--- config.mk ---
export PLATFORM = asap7
export DESIGN_NAME = stream_demux4_flat
export DESIGN_NICKNAME = d
export VERILOG_FILES = /design/src/rtl/stream_demux4_pkg.sv /design/src/rtl/stream_demux4_if.sv /design/src/rtl/stream_demux4_lane.sv /design/src/rtl/stream_demux4.sv /design/src/flat_wrapper.sv
export SDC_FILE = /design/constraint.sdc
export NUM_CORES = 1
export LEC_CHECK = 0
export BUFFER_PORTS_ARGS = -buffer_cell BUFx2_ASAP7_75t_R
export CAP_MARGIN = 20
export CORE_UTILIZATION = 49
export CORNER = TC
export CTS_BUF_LIST = BUFx16f_ASAP7_75t_R
export DETAILED_ROUTE_END_ITERATION = 8
export GPL_ROUTABILITY_DRIVEN = 0
export PLACE_DENSITY = 0.87
export SLEW_MARGIN = 5
export SYNTH_ARGS = -nofsm -noshare
export SYNTH_HDL_FRONTEND = slang
export SYNTH_SLANG_ARGS = --single-unit
--- constraint.sdc ---
# times in ps, capacitances in fF
create_clock -name clk -period 312 [get_ports clk]
set_input_delay 31.2 -clock clk [delete_from_list [all_inputs] [get_ports clk]]
set_output_delay 31.2 -clock clk [all_outputs]
set_load 2 [all_outputs]
--- src/rtl/stream_demux4_pkg.sv ---
// Shared types and constants for the stream_demux4 slice.
//   NUM_LANES      number of output lanes
//   lane_sel_t     2-bit lane index
//   demux_state_t  packet-tracking state of the demux
package stream_demux4_pkg;

  localparam int NUM_LANES = 4;

  typedef logic [1:0] lane_sel_t;

  typedef enum logic {
    IDLE = 1'b0,
    BUSY = 1'b1
  } demux_state_t;

endpackage

--- src/rtl/stream_demux4_if.sv ---
// Bundle of the stream_demux4 handshake and status signals.
//   in_valid/in_ready/in_data/in_sel/in_last : producer-side stream
//   out_valid/out_ready/out_data/out_last    : four consumer lanes, lane i at bit i / slice i
//   busy, pkt_cnt                            : status
// Modports:
//   slave  : the demux itself
//   master : the environment (producer plus the four consumers)
interface stream_demux4_if
  import stream_demux4_pkg::*;
#(
  parameter int DATA_W = 8,
  parameter int CNT_W  = 16
);

  logic                          in_valid;
  logic                          in_ready;
  logic [DATA_W-1:0]             in_data;
  lane_sel_t                     in_sel;
  logic                          in_last;
  logic [NUM_LANES-1:0]          out_valid;
  logic [NUM_LANES-1:0]          out_ready;
  logic [NUM_LANES*DATA_W-1:0]   out_data;
  logic [NUM_LANES-1:0]          out_last;
  logic                          busy;
  logic [NUM_LANES*CNT_W-1:0]    pkt_cnt;

  modport slave (
    input  in_valid, in_data, in_sel, in_last, out_ready,
    output in_ready, out_valid, out_data, out_last, busy, pkt_cnt
  );

  modport master (
    output in_valid, in_data, in_sel, in_last, out_ready,
    input  in_ready, out_valid, out_data, out_last, busy, pkt_cnt
  );

endinterface

--- src/rtl/stream_demux4_lane.sv ---
// One-deep valid/ready register slice for a single demux output lane.
// Ports:
//   clk, reset   clock and asynchronous active-high reset
//   load_i       an accepted input beat targets this lane
//   data_i       beat payload
//   last_i       beat is the final one of its packet
//   ready_i      downstream ready
//   valid_o      slice holds a beat
//   data_o       held payload
//   last_o       held last flag
module demux_lane #(
  parameter int DATA_W = 8
) (
  input  logic              clk,
  input  logic              reset,
  input  logic              load_i,
  input  logic [DATA_W-1:0] data_i,
  input  logic              last_i,
  input  logic              ready_i,
  output logic              valid_o,
  output logic [DATA_W-1:0] data_o,
  output logic              last_o
);

  logic              valid_q;
  logic [DATA_W-1:0] data_q;
  logic              last_q;

  // A load always wins over a drain, so a simultaneous load and drain keeps
  // valid high with the new beat.
  always_ff @(posedge clk or posedge reset) begin
    if (reset) begin
      valid_q <= 1'b0;
      data_q  <= '0;
      last_q  <= 1'b0;
    end else if (load_i) begin
      valid_q <= 1'b1;
      data_q  <= data_i;
      last_q  <= last_i;
    end else if (valid_q && ready_i) begin
      valid_q <= 1'b0;
    end
  end

  assign valid_o = valid_q;
  assign data_o  = data_q;
  assign last_o  = last_q;

endmodule

--- src/rtl/stream_demux4.sv ---
// 1-to-4 packet demultiplexer. The destination lane is taken from in_sel on
// a packet's first beat and locked until the last beat is accepted. Each
// lane sits behind a one-deep register slice (demux_lane).
// Ports:
//   clk, reset : clock, asynchronous active-high reset
//   bus        : stream_demux4_if.slave (input stream, four output lanes,
//                busy, per-lane completed-packet counters)
// Build option:
//   STREAM_DEMUX4_PKT_CNT_EN  when defined, pkt_cnt counts completed packets
//                             per lane (wrapping); otherwise pkt_cnt is 0.
//
// state | meaning
// IDLE  | between packets; the lane follows in_sel
// BUSY  | inside a multi-beat packet; the lane is the locked sel_q
module stream_demux4
  import stream_demux4_pkg::*;
#(
  parameter int DATA_W = 8,
  parameter int CNT_W  = 16
) (
  input logic             clk,
  input logic             reset,
  stream_demux4_if.slave  bus
);

  demux_state_t state_q, state_d;
  lane_sel_t    sel_q, sel_d;
  lane_sel_t    sel_eff;
  logic         in_ready;
  logic         accept;

  logic [NUM_LANES-1:0]        lane_load;
  logic [NUM_LANES-1:0]        lane_valid;
  logic [NUM_LANES-1:0]        lane_last;
  logic [DATA_W-1:0]           lane_data [NUM_LANES];
  logic [NUM_LANES*DATA_W-1:0] out_data_w;

  assign sel_eff  = (state_q == BUSY) ? sel_q : bus.in_sel;
  // Only the selected lane can stall the producer.
  assign in_ready = !lane_valid[sel_eff] || bus.out_ready[sel_eff];
  assign accept   = bus.in_valid && in_ready;

  always_comb begin
    state_d = state_q;
    sel_d   = sel_q;
    if (accept) begin
      if (state_q == IDLE && !bus.in_last) begin
        state_d = BUSY;
        sel_d   = bus.in_sel;
      end else if (state_q == BUSY && bus.in_last) begin
        state_d = IDLE;
      end
    end
  end

  always_ff @(posedge clk or posedge reset) begin
    if (reset) begin
      state_q <= IDLE;
      sel_q   <= '0;
    end else begin
      state_q <= state_d;
      sel_q   <= sel_d;
    end
  end

  always_comb begin
    for (int i = 0; i < NUM_LANES; i++) begin
      lane_load[i] = accept && (sel_eff == lane_sel_t'(i));
    end
  end

  for (genvar g = 0; g < NUM_LANES; g++) begin : g_lane
    demux_lane #(.DATA_W(DATA_W)) u_lane (
      .clk     (clk),
      .reset   (reset),
      .load_i  (lane_load[g]),
      .data_i  (bus.in_data),
      .last_i  (bus.in_last),
      .ready_i (bus.out_ready[g]),
      .valid_o (lane_valid[g]),
      .data_o  (lane_data[g]),
      .last_o  (lane_last[g])
    );
  end

  always_comb begin
    out_data_w = '0;
    for (int i = 0; i < NUM_LANES; i++) begin
      out_data_w[i*DATA_W +: DATA_W] = lane_data[i];
    end
  end

  assign bus.in_ready  = in_ready;
  assign bus.out_valid = lane_valid;
  assign bus.out_data  = out_data_w;
  assign bus.out_last  = lane_last;
  assign bus.busy      = (state_q == BUSY);

`ifdef STREAM_DEMUX4_PKT_CNT_EN
  logic [CNT_W-1:0]           cnt_q [NUM_LANES];
  logic [NUM_LANES*CNT_W-1:0] cnt_w;

  // A packet is complete when its last beat leaves the lane.
  always_ff @(posedge clk or posedge reset) begin
    if (reset) begin
      for (int i = 0; i < NUM_LANES; i++) cnt_q[i] <= '0;
    end else begin
      for (int i = 0; i < NUM_LANES; i++) begin
        if (lane_valid[i] && bus.out_ready[i] && lane_last[i]) begin
          cnt_q[i] <= cnt_q[i] + 1'b1;
        end
      end
    end
  end

  always_comb begin
    cnt_w = '0;
    for (int i = 0; i < NUM_LANES; i++) begin
      cnt_w[i*CNT_W +: CNT_W] = cnt_q[i];
    end
  end

  assign bus.pkt_cnt = cnt_w;
`else
  assign bus.pkt_cnt = '0;
`endif

endmodule
--- src/flat_wrapper.sv ---
// flat-port wrapper written by rule: the top's interface ports become plain ports
module stream_demux4_flat import stream_demux4_pkg::*;
#(
  parameter int DATA_W = 8,
  parameter int CNT_W  = 16
)
  (clk, reset, bus_in_valid, bus_in_data, bus_in_sel, bus_in_last, bus_out_ready, bus_in_ready, bus_out_valid, bus_out_data, bus_out_last, bus_busy, bus_pkt_cnt);
  stream_demux4_if #(.DATA_W(DATA_W), .CNT_W(CNT_W)) bus_i ();
  input logic clk;
  input logic reset;
  input wire logic [$bits(bus_i.in_valid)-1:0] bus_in_valid;
  input wire logic [$bits(bus_i.in_data)-1:0] bus_in_data;
  input wire logic [$bits(bus_i.in_sel)-1:0] bus_in_sel;
  input wire logic [$bits(bus_i.in_last)-1:0] bus_in_last;
  input wire logic [$bits(bus_i.out_ready)-1:0] bus_out_ready;
  output wire logic [$bits(bus_i.in_ready)-1:0] bus_in_ready;
  output wire logic [$bits(bus_i.out_valid)-1:0] bus_out_valid;
  output wire logic [$bits(bus_i.out_data)-1:0] bus_out_data;
  output wire logic [$bits(bus_i.out_last)-1:0] bus_out_last;
  output wire logic [$bits(bus_i.busy)-1:0] bus_busy;
  output wire logic [$bits(bus_i.pkt_cnt)-1:0] bus_pkt_cnt;
  assign bus_i.in_valid = bus_in_valid;
  assign bus_i.in_data = bus_in_data;
  assign bus_i.in_sel = bus_in_sel;
  assign bus_i.in_last = bus_in_last;
  assign bus_i.out_ready = bus_out_ready;
  assign bus_in_ready = bus_i.in_ready;
  assign bus_out_valid = bus_i.out_valid;
  assign bus_out_data = bus_i.out_data;
  assign bus_out_last = bus_i.out_last;
  assign bus_busy = bus_i.busy;
  assign bus_pkt_cnt = bus_i.pkt_cnt;
  stream_demux4 #(.DATA_W(DATA_W), .CNT_W(CNT_W)) u_core (.clk(clk), .reset(reset), .bus(bus_i));
endmodule
# == Word-level counts from Yosys, hierarchy flattened ==
# Cells that the tools add are included.
# classes
addsub,0
multipliers,0
n_div,0
magnitude_cmp,1
n_eq_ne,3
n_shift,0
muxes,15
bitwise,1
n_reduce_logical,22
# op_table
cell,n
1-bit 2-to-1 mux,12
1-bit logical AND,11
2-bit nonzero test,5
1-bit binary-select mux with 2-bit select,2
"2-bit equality test, second input constant",2
2-bit AND reduction,2
"2-bit by 3-bit less-than comparator with 1-bit output, second input constant",1
"2-bit by 1-bit equality test with 1-bit output, second input constant",1
1-bit zero test,2
2-bit zero test,1
2-bit 2-to-1 mux,1
1-bit logical OR,1
1-bit inverter,1
# word_totals
register_bits,43
latchBits,0
ram_bits,0
rom_bits,0
input_bits,18
output_inout_bits,106
word_cells,56
n_memories,0

# == Longest topological paths before layout ==
# Gate-level depths: netlist of the first run.
# logic_depth
ltp_word,8
depth_mapped,8
depth_no_buf,6

# == Hierarchy ==
# A second synthesis of the first run with hierarchy kept.
# unflattened
cells_unflattened,281
area_unflattened_um2,35.619
# modules_own_cells
mod,n_inst,cells_each,area_each_um2,seq_area_each_um2
demux_lane,4,43,6.386,3.791
stream_demux4,1,109,10.075,1.137

# == Least setup slack after synthesis of the first run ==
# No wires, ideal clock.
# synth_path
path_kind,reg2reg
start,register u_core.state_q (netlist: u_core.bus.busy)
end,register u_core.g_lane[3].u_lane.valid_q
setup_ps,28.3
arrival_time_ps,222.9
t_required_ps,283.7
slack_ps,60.8
path_stages_with_launch,8
path_buffers,3
synth_period_minus_slack_ps,251.2
path_cell_list,DFFASRHQNx1 -> BUFx6f -> AND2x4 -> AO21x1 -> OR4x1 -> BUFx6f -> BUFx12f -> OAI21x1
# synth_between
elab_chain_len,8
word_cells_on_any_way,12
classes_between,eq/ne (1); mux (6); reduce/logical (5)
# synth_lines
element,line_no,text
"start, declared",stream_demux4.sv:26,"demux_state_t state_q, state_d;"
"start signal, assigned",stream_demux4.sv:61,state_q <= state_d;
2-bit 2-to-1 mux (*),stream_demux4.sv:38,assign sel_eff = (state_q == BUSY) ? sel_q : bus.in_sel;
1-bit binary-select mux with 2-bit select,stream_demux4.sv:40,assign in_ready = !lane_valid[sel_eff] || bus.out_ready[sel_eff];
1-bit 2-to-1 mux (implied by the code),stream_demux4.sv:40,
1-bit zero test,stream_demux4.sv:40,
1-bit logical OR,stream_demux4.sv:40,
1-bit logical AND,stream_demux4.sv:41,assign accept = bus.in_valid && in_ready;
1-bit logical AND (*),stream_demux4.sv:68,lane_load[i] = accept && (sel_eff == lane_sel_t'(i));
1-bit 2-to-1 mux or 2-bit nonzero test (tied branches),n/a,
"end signal, assigned",stream_demux4_lane.sv:33,valid_q <= 1'b0;
"end signal, assigned",stream_demux4_lane.sv:37,valid_q <= 1'b1;
"end signal, assigned",stream_demux4_lane.sv:41,valid_q <= 1'b0;
"end, declared",stream_demux4_lane.sv:25,logic valid_q;
# Every way passes the cells marked *; elsewhere a longest branch is shown, timed or not. The select of a mux whose other input is x is not followed.
# A chain may end at the register's enable or synchronous reset.

# == Final worst setup path of the first run ==
# layout_path
start,register u_core.state_q (netlist: u_core.bus.busy)
end,output bus_in_ready
# layout_between
elab_chain_len,5
word_cells_on_any_way,7
classes_between,mux (5); reduce/logical (2)
# layout_lines
element,line_no,text
2-bit 2-to-1 mux (*),stream_demux4.sv:38,
1-bit binary-select mux with 2-bit select,stream_demux4.sv:40,
1-bit 2-to-1 mux (implied by the code),stream_demux4.sv:40,
1-bit zero test,stream_demux4.sv:40,
1-bit logical OR (*),stream_demux4.sv:40,
"end, declared",flat_wrapper.sv:16,output wire logic [$bits(bus_i.in_ready)-1:0] bus_in_ready;
# Marked as above.

==> results of run 1 <==
==> timing repair <==
item | in CTS | in global routing
setup buffers | 3 | 0
endpoints found under the setup margin | 1 | 0
gates resized for setup | 2 | 0
==> metal layers <==
metal / routed length (µm) / up-vias
M1: - / 881
M5: 58 / 0
M7: 0 / -
M6: 0 / 0
M2: 206 / 1208
M4: 91 / 66
M3: 312 / 184
==> Yosys cell counts <==
library cell,count,area (µm²)
BUFx2,72,5.25
INVx1,46,2.01
DFFASRHQNx1,43,16.3
NAND2x1,41,3.59
OA21x2,36,3.67
OR4x1,6,0.612
AO21x1,5,0.437
BUFx6f,5,0.729
AOI21x1,4,0.467
NOR2x1,4,0.350
AND2x2,3,0.262
AND4x1,3,0.306
BUFx12f,2,0.525
BUFx3,2,0.175
NAND3x1,2,0.321
OAI21x1,2,0.233
OR2x2,2,0.175
AND2x4,1,0.146
AND3x1,1,0.0875
BUFx4f,1,0.117
INVx5,1,0.102
NAND2x2,1,0.146
TIEHIx1,1,0.0437
TIELOx1,1,0.0437
==> critical path, delay by kind of cell (launching register included) <==
family	cells	cell delay (ps)
buf+inv	3	48
compound gates	1	27
flops	1	80
simple gates	3	75
==> how the worst max path moves through the flow <==
stage / startpoint / to / slack, ps / cells after the start
after floorplan: u_core.bus.busy / u_core.g_lane[3].u_lane.valid_o / 61 / 7
after global placement: u_core.bus.busy / bus_in_ready / 24 / 7
after detailed placement: u_core.bus.busy / bus_in_ready / 18 / 7
after CTS: u_core.bus.busy / bus_in_ready / 9 / 7
after global routing: u_core.bus.busy / bus_in_ready / 1 / 7
final: u_core.bus.busy / bus_in_ready / 9 / 7
==> area by class of cell <==
class,count,area [µm²]
flip-flops and latches,43,16.3
inverters,47,2.11
multi-input cells,111,10.8
fillers,416,28.6
well taps,62,1.81
clock inverters,2,0.160
clock buffers,5,1.60
tie cells,107,4.68
repair buffers,69,5.29
==> per-stage QoR <==
step	setup slack [ps]	total power, mW	hold WS, ps	cell area, µm²	util
4_1_cts	9.02	0.926	4.10	42.8	0.599
3_3_place_gp	24.3	0.735	48.2	40.7	0.570
5_1_grt	1.11	0.953	4.72	42.8	0.599
2_1_floorplan	60.8	0.673	27.7	40.7	-
3_5_place_dp	18.0	0.742	48.6	40.7	0.570
6_report	9.19	0.921	4.76	42.8	0.599
==> placed cells by master (no fill, tap or decap), types with 3 or more instances in the layout <==
master | synthesis | routed
AND4x1 | 3 | 3
BUFx16f | 0 | 5
AOI21x1 | 4 | 4
OR4x1 | 6 | 6
BUFx3 | 2 | 8
AND2x2 | 3 | 3
NAND2x1 | 41 | 41
TIELOx1 | 1 | 64
AO21x1 | 5 | 3
DFFASRHQNx1 | 43 | 43
NOR2x1 | 4 | 4
BUFx2 | 72 | 59
OA21x2 | 36 | 36
INVx1 | 46 | 46
TIEHIx1 | 1 | 43
==> flip-flops by register name, indices dropped and copies added, names as in the netlist <==
name / count
u_core.bus.busy: 1
u_core.g_lane.u_lane.valid_o: 4
u_core.sel_q: 2
u_core.g_lane.u_lane.last_o: 4
u_core.g_lane.u_lane.data_o: 32
==> cell families (layout without fill, tap and decap cells) <==
kind of cell / count (synthesis) / in the layout / share of synthesized area
and+or+nand+nor: 64 / 64 / 0.166
DFF: 43 / 43 / 0.452
AOI/OAI and AO/OA: 47 / 47 / 0.133
other: 2 / 107 / 0.00242
buffers and inverters: 129 / 123 / 0.247
==> power groups by stage <==
| stage | registers (mW) | logic [mW] | clock network (mW) |
|---|---|---|---|
| CTS | 0.343 | 0.403 | 0.180 |
| finish | 0.342 | 0.400 | 0.178 |
| global route | 0.348 | 0.421 | 0.185 |
| detailed placement | 0.347 | 0.396 | 0 |
| global placement | 0.345 | 0.390 | 0 |
| floorplan | 0.336 | 0.337 | 0 |
==> run metrics, run 1 <==
IO Port Bufs=59; Sw Share=0.352; clock buffer depth=2; DIE WIDTH=10.6 µm; yosys warns=1; I/O pin cnt=~120; worst r2r src=u_core.bus.busy; Setup crit end kind=output port; Seq pwr share=0.372; setup TNS=0 ps; routing usage on M2=0.138; crit share post-route=0.971; Synth Cell Area=between 30 and 40 µm²; final setup violation count=0; drt pass-1 iters=2; worst-path cell chain=INVx5, AND2x2, OR4x1, AO21x2, NAND2x1, INVx1, BUFx2; Post-route DRC=0; R2R Path End=u_core.g_lane[0].u_lane.data_o[2]; Hold Violations, Final=0; Hold-fix buffers, CTS=0; Clk Latency, worst-skew pair=~40 ps; Worst Path Required=281 ps; clk_skew=2.91 ps; M4 Use GR=0.0383; R2R depth=7; Worst path max stage delay=80 ps; final net count=402; combinational power share=0.435; via count=approximately 2,300; Peak VDD IR=4610 µV; Layout area overhead=18.5%; sequential element share of the synthesized area=0.452; half-perimeter wire length after placement=520 µm; total CTS buffers=5; crit path kind=reg2out; die height=10.6 µm; busiest layer in global routing=M3; vias in the first global route=2,390; Inst Count DP=436; Seq cells post-synth=43; hold path endpoint=u_core.g_lane[1].u_lane.valid_o; Net Switching=0.325 mW; fin cells=446; Int Power=0.596 mW; Tot GR Track Use=0.0743; RSZ-0062 raised after global routing=false; measured slew at the worst slew-check pin=129 ps; worst rel slew slack=0.597; min-delay src=bus_out_ready[1]; CTS root buf=BUFx16f; Synth Area per Inst=0.127 µm²; pin count of the biggest net entering global routing=44; PD cells=21,500 mW/mm²; clk sinks=between 40 and 50; share of cells above drive strength 1=0.318; worst hold path type=in2reg; Reg clk slew, reported paths=11 ps; Mapped Cells=285; clock share of power=0.194; maxcap violations=0; CP Data Arrival Time=between 200 and 300 ps; r2r setup slk=18 ps; gr ovfl total=0; n_diodes=0; cell leakage power=28.1 nW; fin crit period=303 ps; count of cell types in the netlist=24; core area=71.4 µm²; DIE AREA=112 µm²; starting density of the core=0.506; wire per inst=1.50 µm; Worst Hold Depth=2; CP Launch Type=flip-flop; CP max-delay cell=DFFASRHQNx1; M3 Usage GRT=0.147; row cnt=31; TritonCTS clock tree=built; peak fanout along the critical path=5; fmax=3300 MHz; first-pass GRT wire length=~1100 µm; status=completed; initial DRC count=69; Routed Antenna Nets=0; H-tree Lvls=2; Slew Viols, Final=0; Via density=5.24; Total Wirelength=670 µm
(Power assumes the default switching activity.)
==> run 2, diff against run 1 <==
--- a/config.mk
+++ b/config.mk
@@ -7,12 +7,12 @@
 export LEC_CHECK = 0
 export BUFFER_PORTS_ARGS = -buffer_cell BUFx2_ASAP7_75t_R
 export CAP_MARGIN = 20
-export CORE_UTILIZATION = 49
+export CORE_UTILIZATION = 40
 export CORNER = TC
 export CTS_BUF_LIST = BUFx16f_ASAP7_75t_R
 export DETAILED_ROUTE_END_ITERATION = 8
 export GPL_ROUTABILITY_DRIVEN = 0
-export PLACE_DENSITY = 0.87
+export PLACE_DENSITY = 0.69
 export SLEW_MARGIN = 5
 export SYNTH_ARGS = -nofsm -noshare
 export SYNTH_HDL_FRONTEND = slang
==> run 2 against run 1 <==
Compared with the run above:
- hold slack improved by 1.1 ps
- power rose by 0.11%
- non-clock buffer count unchanged
- final area grew 0.61%
- via count is 0.47% lower
- sequential share of layout area is 0.23 points lower
- count of clock-buffer cells in the layout did not move
- die area is 18% higher
- first-iteration DRC count down 1.4%
- fmax fell by 0.52%
- critical path type unchanged
==> run metrics, run 2 (synthesis results as in run 1) <==
Clk Latency, worst-skew pair=41 ps (about the same); Reg clk slew, reported paths=12 ps (about the same); pre-CTS setup slack=25.4 ps (+7.36 ps); combinational power share=0.437 (+0.002); clock buffer depth=2 (unchanged); DIE AREA=132 µm² (+18%); I/O pin cnt=124 (unchanged); max reg flops=32 (unchanged); most common cell after layout, fill and taps aside=TIELOx1; Int Power=0.599 mW (+0.42%); RSZ-0062 raised after global routing=false; crit path kind=reg2out; final net count=402 (unchanged); Layout area overhead=19.3%; die height=11.5 µm (+8.7%); Routed Antenna Nets=0 (unchanged); TritonCTS clock tree=built; share of cells above drive strength 1=0.322 (+0.00437); crit share post-route=0.976 (+0.00503); Hold-fix buffers, CTS=0 (unchanged); worst hold path type=in2reg; fin crit period=304 ps (+1.57 ps); Placed Area=40.8 µm² (about the same); Worst Path Required=281 ps (about the same); Peak VDD IR=5340 µV (+16%); Hold WS=5.88 ps (+1.12 ps); Design Area, Final=43.1 µm² (+0.61%); peak fanout along the critical path=4 (-1); fmax=3290 MHz (-0.52%); first-pass GRT wire length=1060 µm (-0.47%); setup TNS=0 ps (unchanged); row cnt=34 (+9.7%); worst setup margin=7.63 ps (-1.57 ps); Hold Violations, Final=0 (unchanged); CP Data Arrival Time=273 ps (+2 ps); Total Wirelength=671 µm (+0.15%); Post-route DRC=0 (unchanged); clk_skew=3.18 ps (+0.273 ps); M2 Routed Length=240 µm (+17%); H-tree Lvls=2 (unchanged); Net Switching=0.323 mW (-0.47%); Via density=5.14 (-2.0%); worst rel slew slack=0.379 (-0.218); IO Port Bufs=59 (unchanged); core area=86.8 µm² (+21%); Final Util=0.496 (-0.103); Slew Viols, Final=0 (unchanged); Seq pwr share=0.372 (about the same); Sw Share=0.350 (-0.00203); CTS root buf=BUFx16f; commonest non-fill, non-tap cells in the layout=64 x TIELOx1, 59 x BUFx2, 45 x INVx1; clock share of power=0.191 (-0.003); cell leakage power=28.2 nW (+0.36%); Tot GR Track Use=0.0613 (-0.0130); n_diodes=0 (unchanged); final setup violation count=0 (unchanged); measured slew at the worst slew-check pin=199 ps (+69.9 ps); Setup crit end kind=output port; via count=2,328 (-0.47%); starting density of the core=0.416 (-0.0894); status=completed; DIE WIDTH=11.5 µm (+8.7%); wire per inst=1.48 µm (-1.4%); PD cells=21,400 mW/mm² (-0.50%); drt pass-1 iters=3 (+1); total CTS buffers=5 (unchanged); clk sinks=43 (unchanged); gr ovfl total=0 (unchanged); maxcap violations=0 (unchanged); CP Launch Type=flip-flop; half-perimeter wire length after placement=510 µm (-1.8%); pin count of the biggest net entering global routing=44 (unchanged); M4 WL=80 µm (-12%); M3 WL=294 µm (-5.8%); vias in the first global route=2,256 (-5.6%); initial DRC count=68 (-1.4%)
[run 2: cell count changes in the layout (fill, tap and decap cells not counted)]
cell,before,now
INVx5,2,1
INVx2,1,4
INVx1,46,45
AND2x4,1,2
AND2x2,3,2
[run 2: final cells by class]
class	count	area, µm²
Clock buffer	5	1.60
Clock inverter	3	0.175
Fill cell	515	43.7
Inverter	47	2.13
Multi-Input combinational cell	111	10.9
Sequential cell	43	16.3
Tap cell	68	1.98
Tie cell	107	4.68
Timing Repair Buffer	69	5.29
[run 2: metrics by stage]
| stage | instances | power, mW |
|---|---|---|
| 2_1_floorplan | 390 | 0.673 |
| 3_3_place_gp | 440 | 0.735 |
| 3_5_place_dp | 440 | 0.739 |
| 4_1_cts | 449 | 0.920 |
| 5_1_grt | 453 | 0.956 |
| 6_report | 453 | 0.922 |
[run 2: critical path, stage by stage (launching register included)]
cell         delay, ps
DFFASRHQNx1         79
INVx5               17
AND2x4              22
OR4x1               37
AO21x2              31
NAND2x1             15
INVx1                8
BUFx2               21
[run 2: what timing repair did]
item                                   4_1_cts  5_1_grt
resized for setup                            2        1
pin swaps                                    0        3
endpoints found under the hold margin        0        0
cloned                                       0        0
setup endpoints to repair                    1        1
setup buffers                                1        4
[run 2: metal layers]
layer  share of wire  GRT usage  vias up
M2              0.36      0.133     1218
M6                 0          0        0
M1                 -          -      882
M5             0.083     0.0331        0
M7                 0          0        -
M4              0.12     0.0281       66
M3              0.44      0.111      162
[run 2: power groups by stage]
stage	clock [mW]	combinational (mW)	sequential, mW
6_report	0.176	0.403	0.343
5_1_grt	0.184	0.424	0.349
4_1_cts	0.179	0.398	0.343
3_5_place_dp	0	0.393	0.347
3_3_place_gp	0	0.389	0.346
2_1_floorplan	0	0.337	0.336
[run 2: worst paths after layout]
path / startpoint / end / slack [ps] / cells past startpoint
min in group asynchronous: reset / u_core.g_lane[2].u_lane.last_o / 31 / 2
max in group asynchronous: reset / u_core.g_lane[3].u_lane.data_o[1] / 237 / 2
worst min-delay path: bus_out_ready[3] / u_core.g_lane[3].u_lane.valid_o / 6 / 2
worst min register to register: u_core.sel_q[1] / u_core.sel_q[1] / 65 / 1
worst max register to register: u_core.bus.busy / u_core.g_lane[1].u_lane.data_o[1] / 21 / 7
worst max-delay path: u_core.bus.busy / bus_in_ready / 8 / 7
==> run 3, diff against run 2 <==
--- a/config.mk
+++ b/config.mk
@@ -12,8 +12,11 @@
 export CTS_BUF_LIST = BUFx16f_ASAP7_75t_R
 export DETAILED_ROUTE_END_ITERATION = 8
 export GPL_ROUTABILITY_DRIVEN = 0
+export HOLD_SLACK_MARGIN = 15.0
 export PLACE_DENSITY = 0.69
 export SLEW_MARGIN = 5
 export SYNTH_ARGS = -nofsm -noshare
 export SYNTH_HDL_FRONTEND = slang
+export SYNTH_HIERARCHICAL = 1
+export SYNTH_MINIMUM_KEEP_SIZE = 0
 export SYNTH_SLANG_ARGS = --single-unit
==> run 3 against run 2 <==
Compared with the run above:
- the flow now finishes with violations (negative setup slack)
- sequential share of layout area is 2.5 points lower
- clock power hardly changed
- via count is 8.3% higher
- global-route usage increased by 0.74 points
- utilization up 3.8 points
- combinational power rose by 15%
- critical endpoint is now u_core/g_lane[3].u_lane/last_o
- highest routed layer unchanged
==> run metrics, run 3 <==
status=finished, violations left; failing checks=negative setup slack; row cnt=34 (unchanged); I/O pin cnt=124 (unchanged); M3 Usage GRT=0.130 (+0.0189); Synth Area per Inst=0.127 µm² (about the same); pin count of the biggest net entering global routing=20 (-55%); fin cells=474 (+4.6%); count of cell types in the netlist=23 (-4.2%); worst setup margin=-7.47 ps (-15.1 ps); Post-route DRC=0 (unchanged); most common cell after layout, fill and taps aside=TIELOx1; half-perimeter wire length after placement=576 µm (+13%); sequential element share of the synthesized area=0.458 (+0.00610); clk sinks=43 (unchanged); busiest layer in global routing=M2; die height=11.4 µm (-0.56%); n_diodes=0 (unchanged); core area=86.3 µm² (-0.57%); maxcap violations=0 (unchanged); Async SR Flop Fraction=1.00 (unchanged); yosys warns=37 (+36); H-tree Lvls=2 (unchanged); Hold WS=18.7 ps (+12.8 ps); Tot GR Track Use=0.0687 (+0.00743); total CTS buffers=5 (unchanged); IO Port Bufs=59 (unchanged); setup TNS=-194 ps (-194 ps); Sw Share=0.365 (+0.0149); clk_skew=2.28 ps (-0.903 ps); worst hold path type=in2reg; Synth area leader=DFFASRHQNx1; fmax=3130 MHz (-4.7%); sequential cell area=16.3 µm² (unchanged); initial DRC count=66 (-2.9%); CTS root buf=BUFx16f; ranking of synthesized cells by area=DFFASRHQNx1 46%, BUFx2 13%, OA21x2 11%; top cell type's share of synthesized area=0.458 (+0.00610); share of cells above drive strength 1=0.389 (+0.0671); DIE AREA=131 µm² (-1.1%); crit path kind=reg2reg; Placed Area=41.4 µm² (+1.7%); most numerous cell in the Yosys netlist=BUFx2; cell leakage power=32.6 nW (+16%); max reg flops=32 (unchanged); Slew Viols, Final=0 (unchanged); measured slew at the worst slew-check pin=85.1 ps (-114 ps); clock buffer depth=2 (unchanged); FILL cells=509 (-1.2%); M4 Use GR=0.0289 (+0.000762); RSZ-0062 raised after global routing=true; routing usage on M2=0.150 (+0.0169); Mapped Cells=281 (-1.4%); Peak VDD IR=5040 µV (-5.6%); gr ovfl total=0 (unchanged); vias in the first global route=2,347 (+4.0%); final net count=423 (+5.2%); Setup crit end kind=flip-flop; first-pass GRT wire length=1150 µm (+9.2%); crit share post-route=1.02 (+0.0484); Inst Count DP=444 (+0.91%); Reg clk slew, reported paths=11 ps (about the same); worst rel slew slack=0.734 (+0.355); Net Switching=0.359 mW (+11%); fin crit period=319 ps (+15.1 ps); Total Wirelength=769 µm (+15%); final setup violation count=37 (+37); combinational power share=0.471 (+0.034); Seq cells post-synth=43 (unchanged); Design Area, Final=46.0 µm² (+6.9%); Layout area overhead=29.3%; Worst Path Required=334 ps (+53 ps); via count=2,522 (+8.3%); starting density of the core=0.413 (-0.00318); peak fanout along the critical path=7 (+3); DIE WIDTH=11.4 µm (-0.56%); synth cell count leaders=64 x BUFx2, 55 x INVx1, 43 x DFFASRHQNx1, 39 x OA21x2, 38 x NAND2x1; commonest non-fill, non-tap cells in the layout=64 x TIELOx1, 63 x BUFx2, 54 x INVx1; area occupied by multi-input gates=11.8 µm² (+8.4%); Synth Flop Type=DFFASRHQNx1; TritonCTS clock tree=built; clock share of power=0.182 (-0.009); CP Data Arrival Time=341 ps (+68 ps); wire per inst=1.62 µm (+9.5%); Routed Antenna Nets=0 (unchanged); Final Util=0.534 (+0.0375); drt pass-1 iters=3 (unchanged); Hold Violations, Final=0 (unchanged); Via density=5.32 (+3.5%); CP Launch Type=flip-flop; PD cells=21,300 mW/mm² (-0.38%); Seq pwr share=0.347 (-0.025); Clk Latency, worst-skew pair=40 ps (about the same); Int Power=0.623 mW (+4.1%); Synth Cell Area=35.6 µm² (-1.3%)
==> run 3: cell count changes after synthesis, moves of 3 or more <==
cell     before  now
INVx5         1    5
BUFx2        72   64
INVx1        46   55
OAI21x1       2    6
AO21x1        5    1
AND4x1        3    0
AOI21x1       4    1
AND3x2        0    5
NAND2x1      41   38
TIEHIx1       1    5
NOR2x1        4    1
OR4x1         6    1
OA21x2       36   39
==> run 3: area by class of cell <==
cell class | instances | share of cell area
multi-input cells | 104 | 0.256
inverters | 60 | 0.0646
repair buffers | 77 | 0.130
clock buffers | 5 | 0.0348
clock inverters | 3 | 0.00412
well taps | 68 | 0.0431
flip-flops and latches | 43 | 0.354
repair inverters | 7 | 0.0111
tie cells | 107 | 0.102
==> run 3: path summary, 6_finish.rpt <==
path,from,endpoint,slack (ps),depth (start not counted)
worst min register to register,u_core/g_lane[3].u_lane/valid_o,u_core/g_lane[3].u_lane/valid_o,56,1
max in group asynchronous,reset,u_core/g_lane[0].u_lane/data_o[0],252,3
worst max-delay path,u_core/bus.busy,u_core/g_lane[3].u_lane/last_o,-7,9
worst min-delay path,bus_out_ready[0],u_core/g_lane[0].u_lane/valid_o,19,3
min in group asynchronous,reset,u_core/sel_q[0],19,3
worst max register to register,u_core/bus.busy,u_core/g_lane[3].u_lane/last_o,-7,9
==> run 3: cell families (layout without fill, tap and decap cells) <==
family / Yosys count / in the layout / synth area share
compound gates: 53 / 53 / 0.172
buf+inv: 128 / 152 / 0.229
flops: 43 / 43 / 0.458
other cells: 6 / 107 / 0.00737
simple gates: 51 / 51 / 0.133
==> run 3: worst max-delay path, stage by stage, from the launching register on <==
cell	delay, ps
DFFASRHQNx1	73
INVx5	21
OR2x6	28
AOI211x1	24
OAI21x1	28
AND3x4	36
AND3x4	34
INVx5	14
NAND2x1	16
OA21x2	23
==> run 3: routing by layer <==
| metal | routed length, µm | part of all wire |
|---|---|---|
| M2 | 284 | 0.37 |
| M3 | 364 | 0.47 |
| M4 | 73 | 0.095 |
| M5 | 47 | 0.061 |
| M6 | 0 | 0 |
| M7 | 0 | 0 |
==> run 3: power by group through the flow <==
stage | combinational, mW | clock (mW) | sequential, mW
2_1_floorplan | 0.326 | 0 | 0.333
3_3_place_gp | 0.407 | 0 | 0.340
3_5_place_dp | 0.412 | 0 | 0.341
4_1_cts | 0.434 | 0.180 | 0.338
5_1_grt | 0.486 | 0.184 | 0.346
6_report | 0.463 | 0.179 | 0.341
==> run 3: what timing repair did <==
action | CTS | global route
setup endpoints to repair | 37 | 41
resized for setup | 3 | 19
endpoints found under the hold margin | 7 | 0
pin swaps | 4 | 23
cloned | 3 | 4
hold buffers | 5 | 0
setup buffers | 7 | 3
==> run 3: stage by stage <==
step / setup slack, ps / total power, mW
CTS: -6.16 / 0.951
finish: -7.47 / 0.982
floorplan: -4.92 / 0.658
global placement: 0.704 / 0.747
global route: -18.4 / 1.02
detailed placement: -5.48 / 0.753
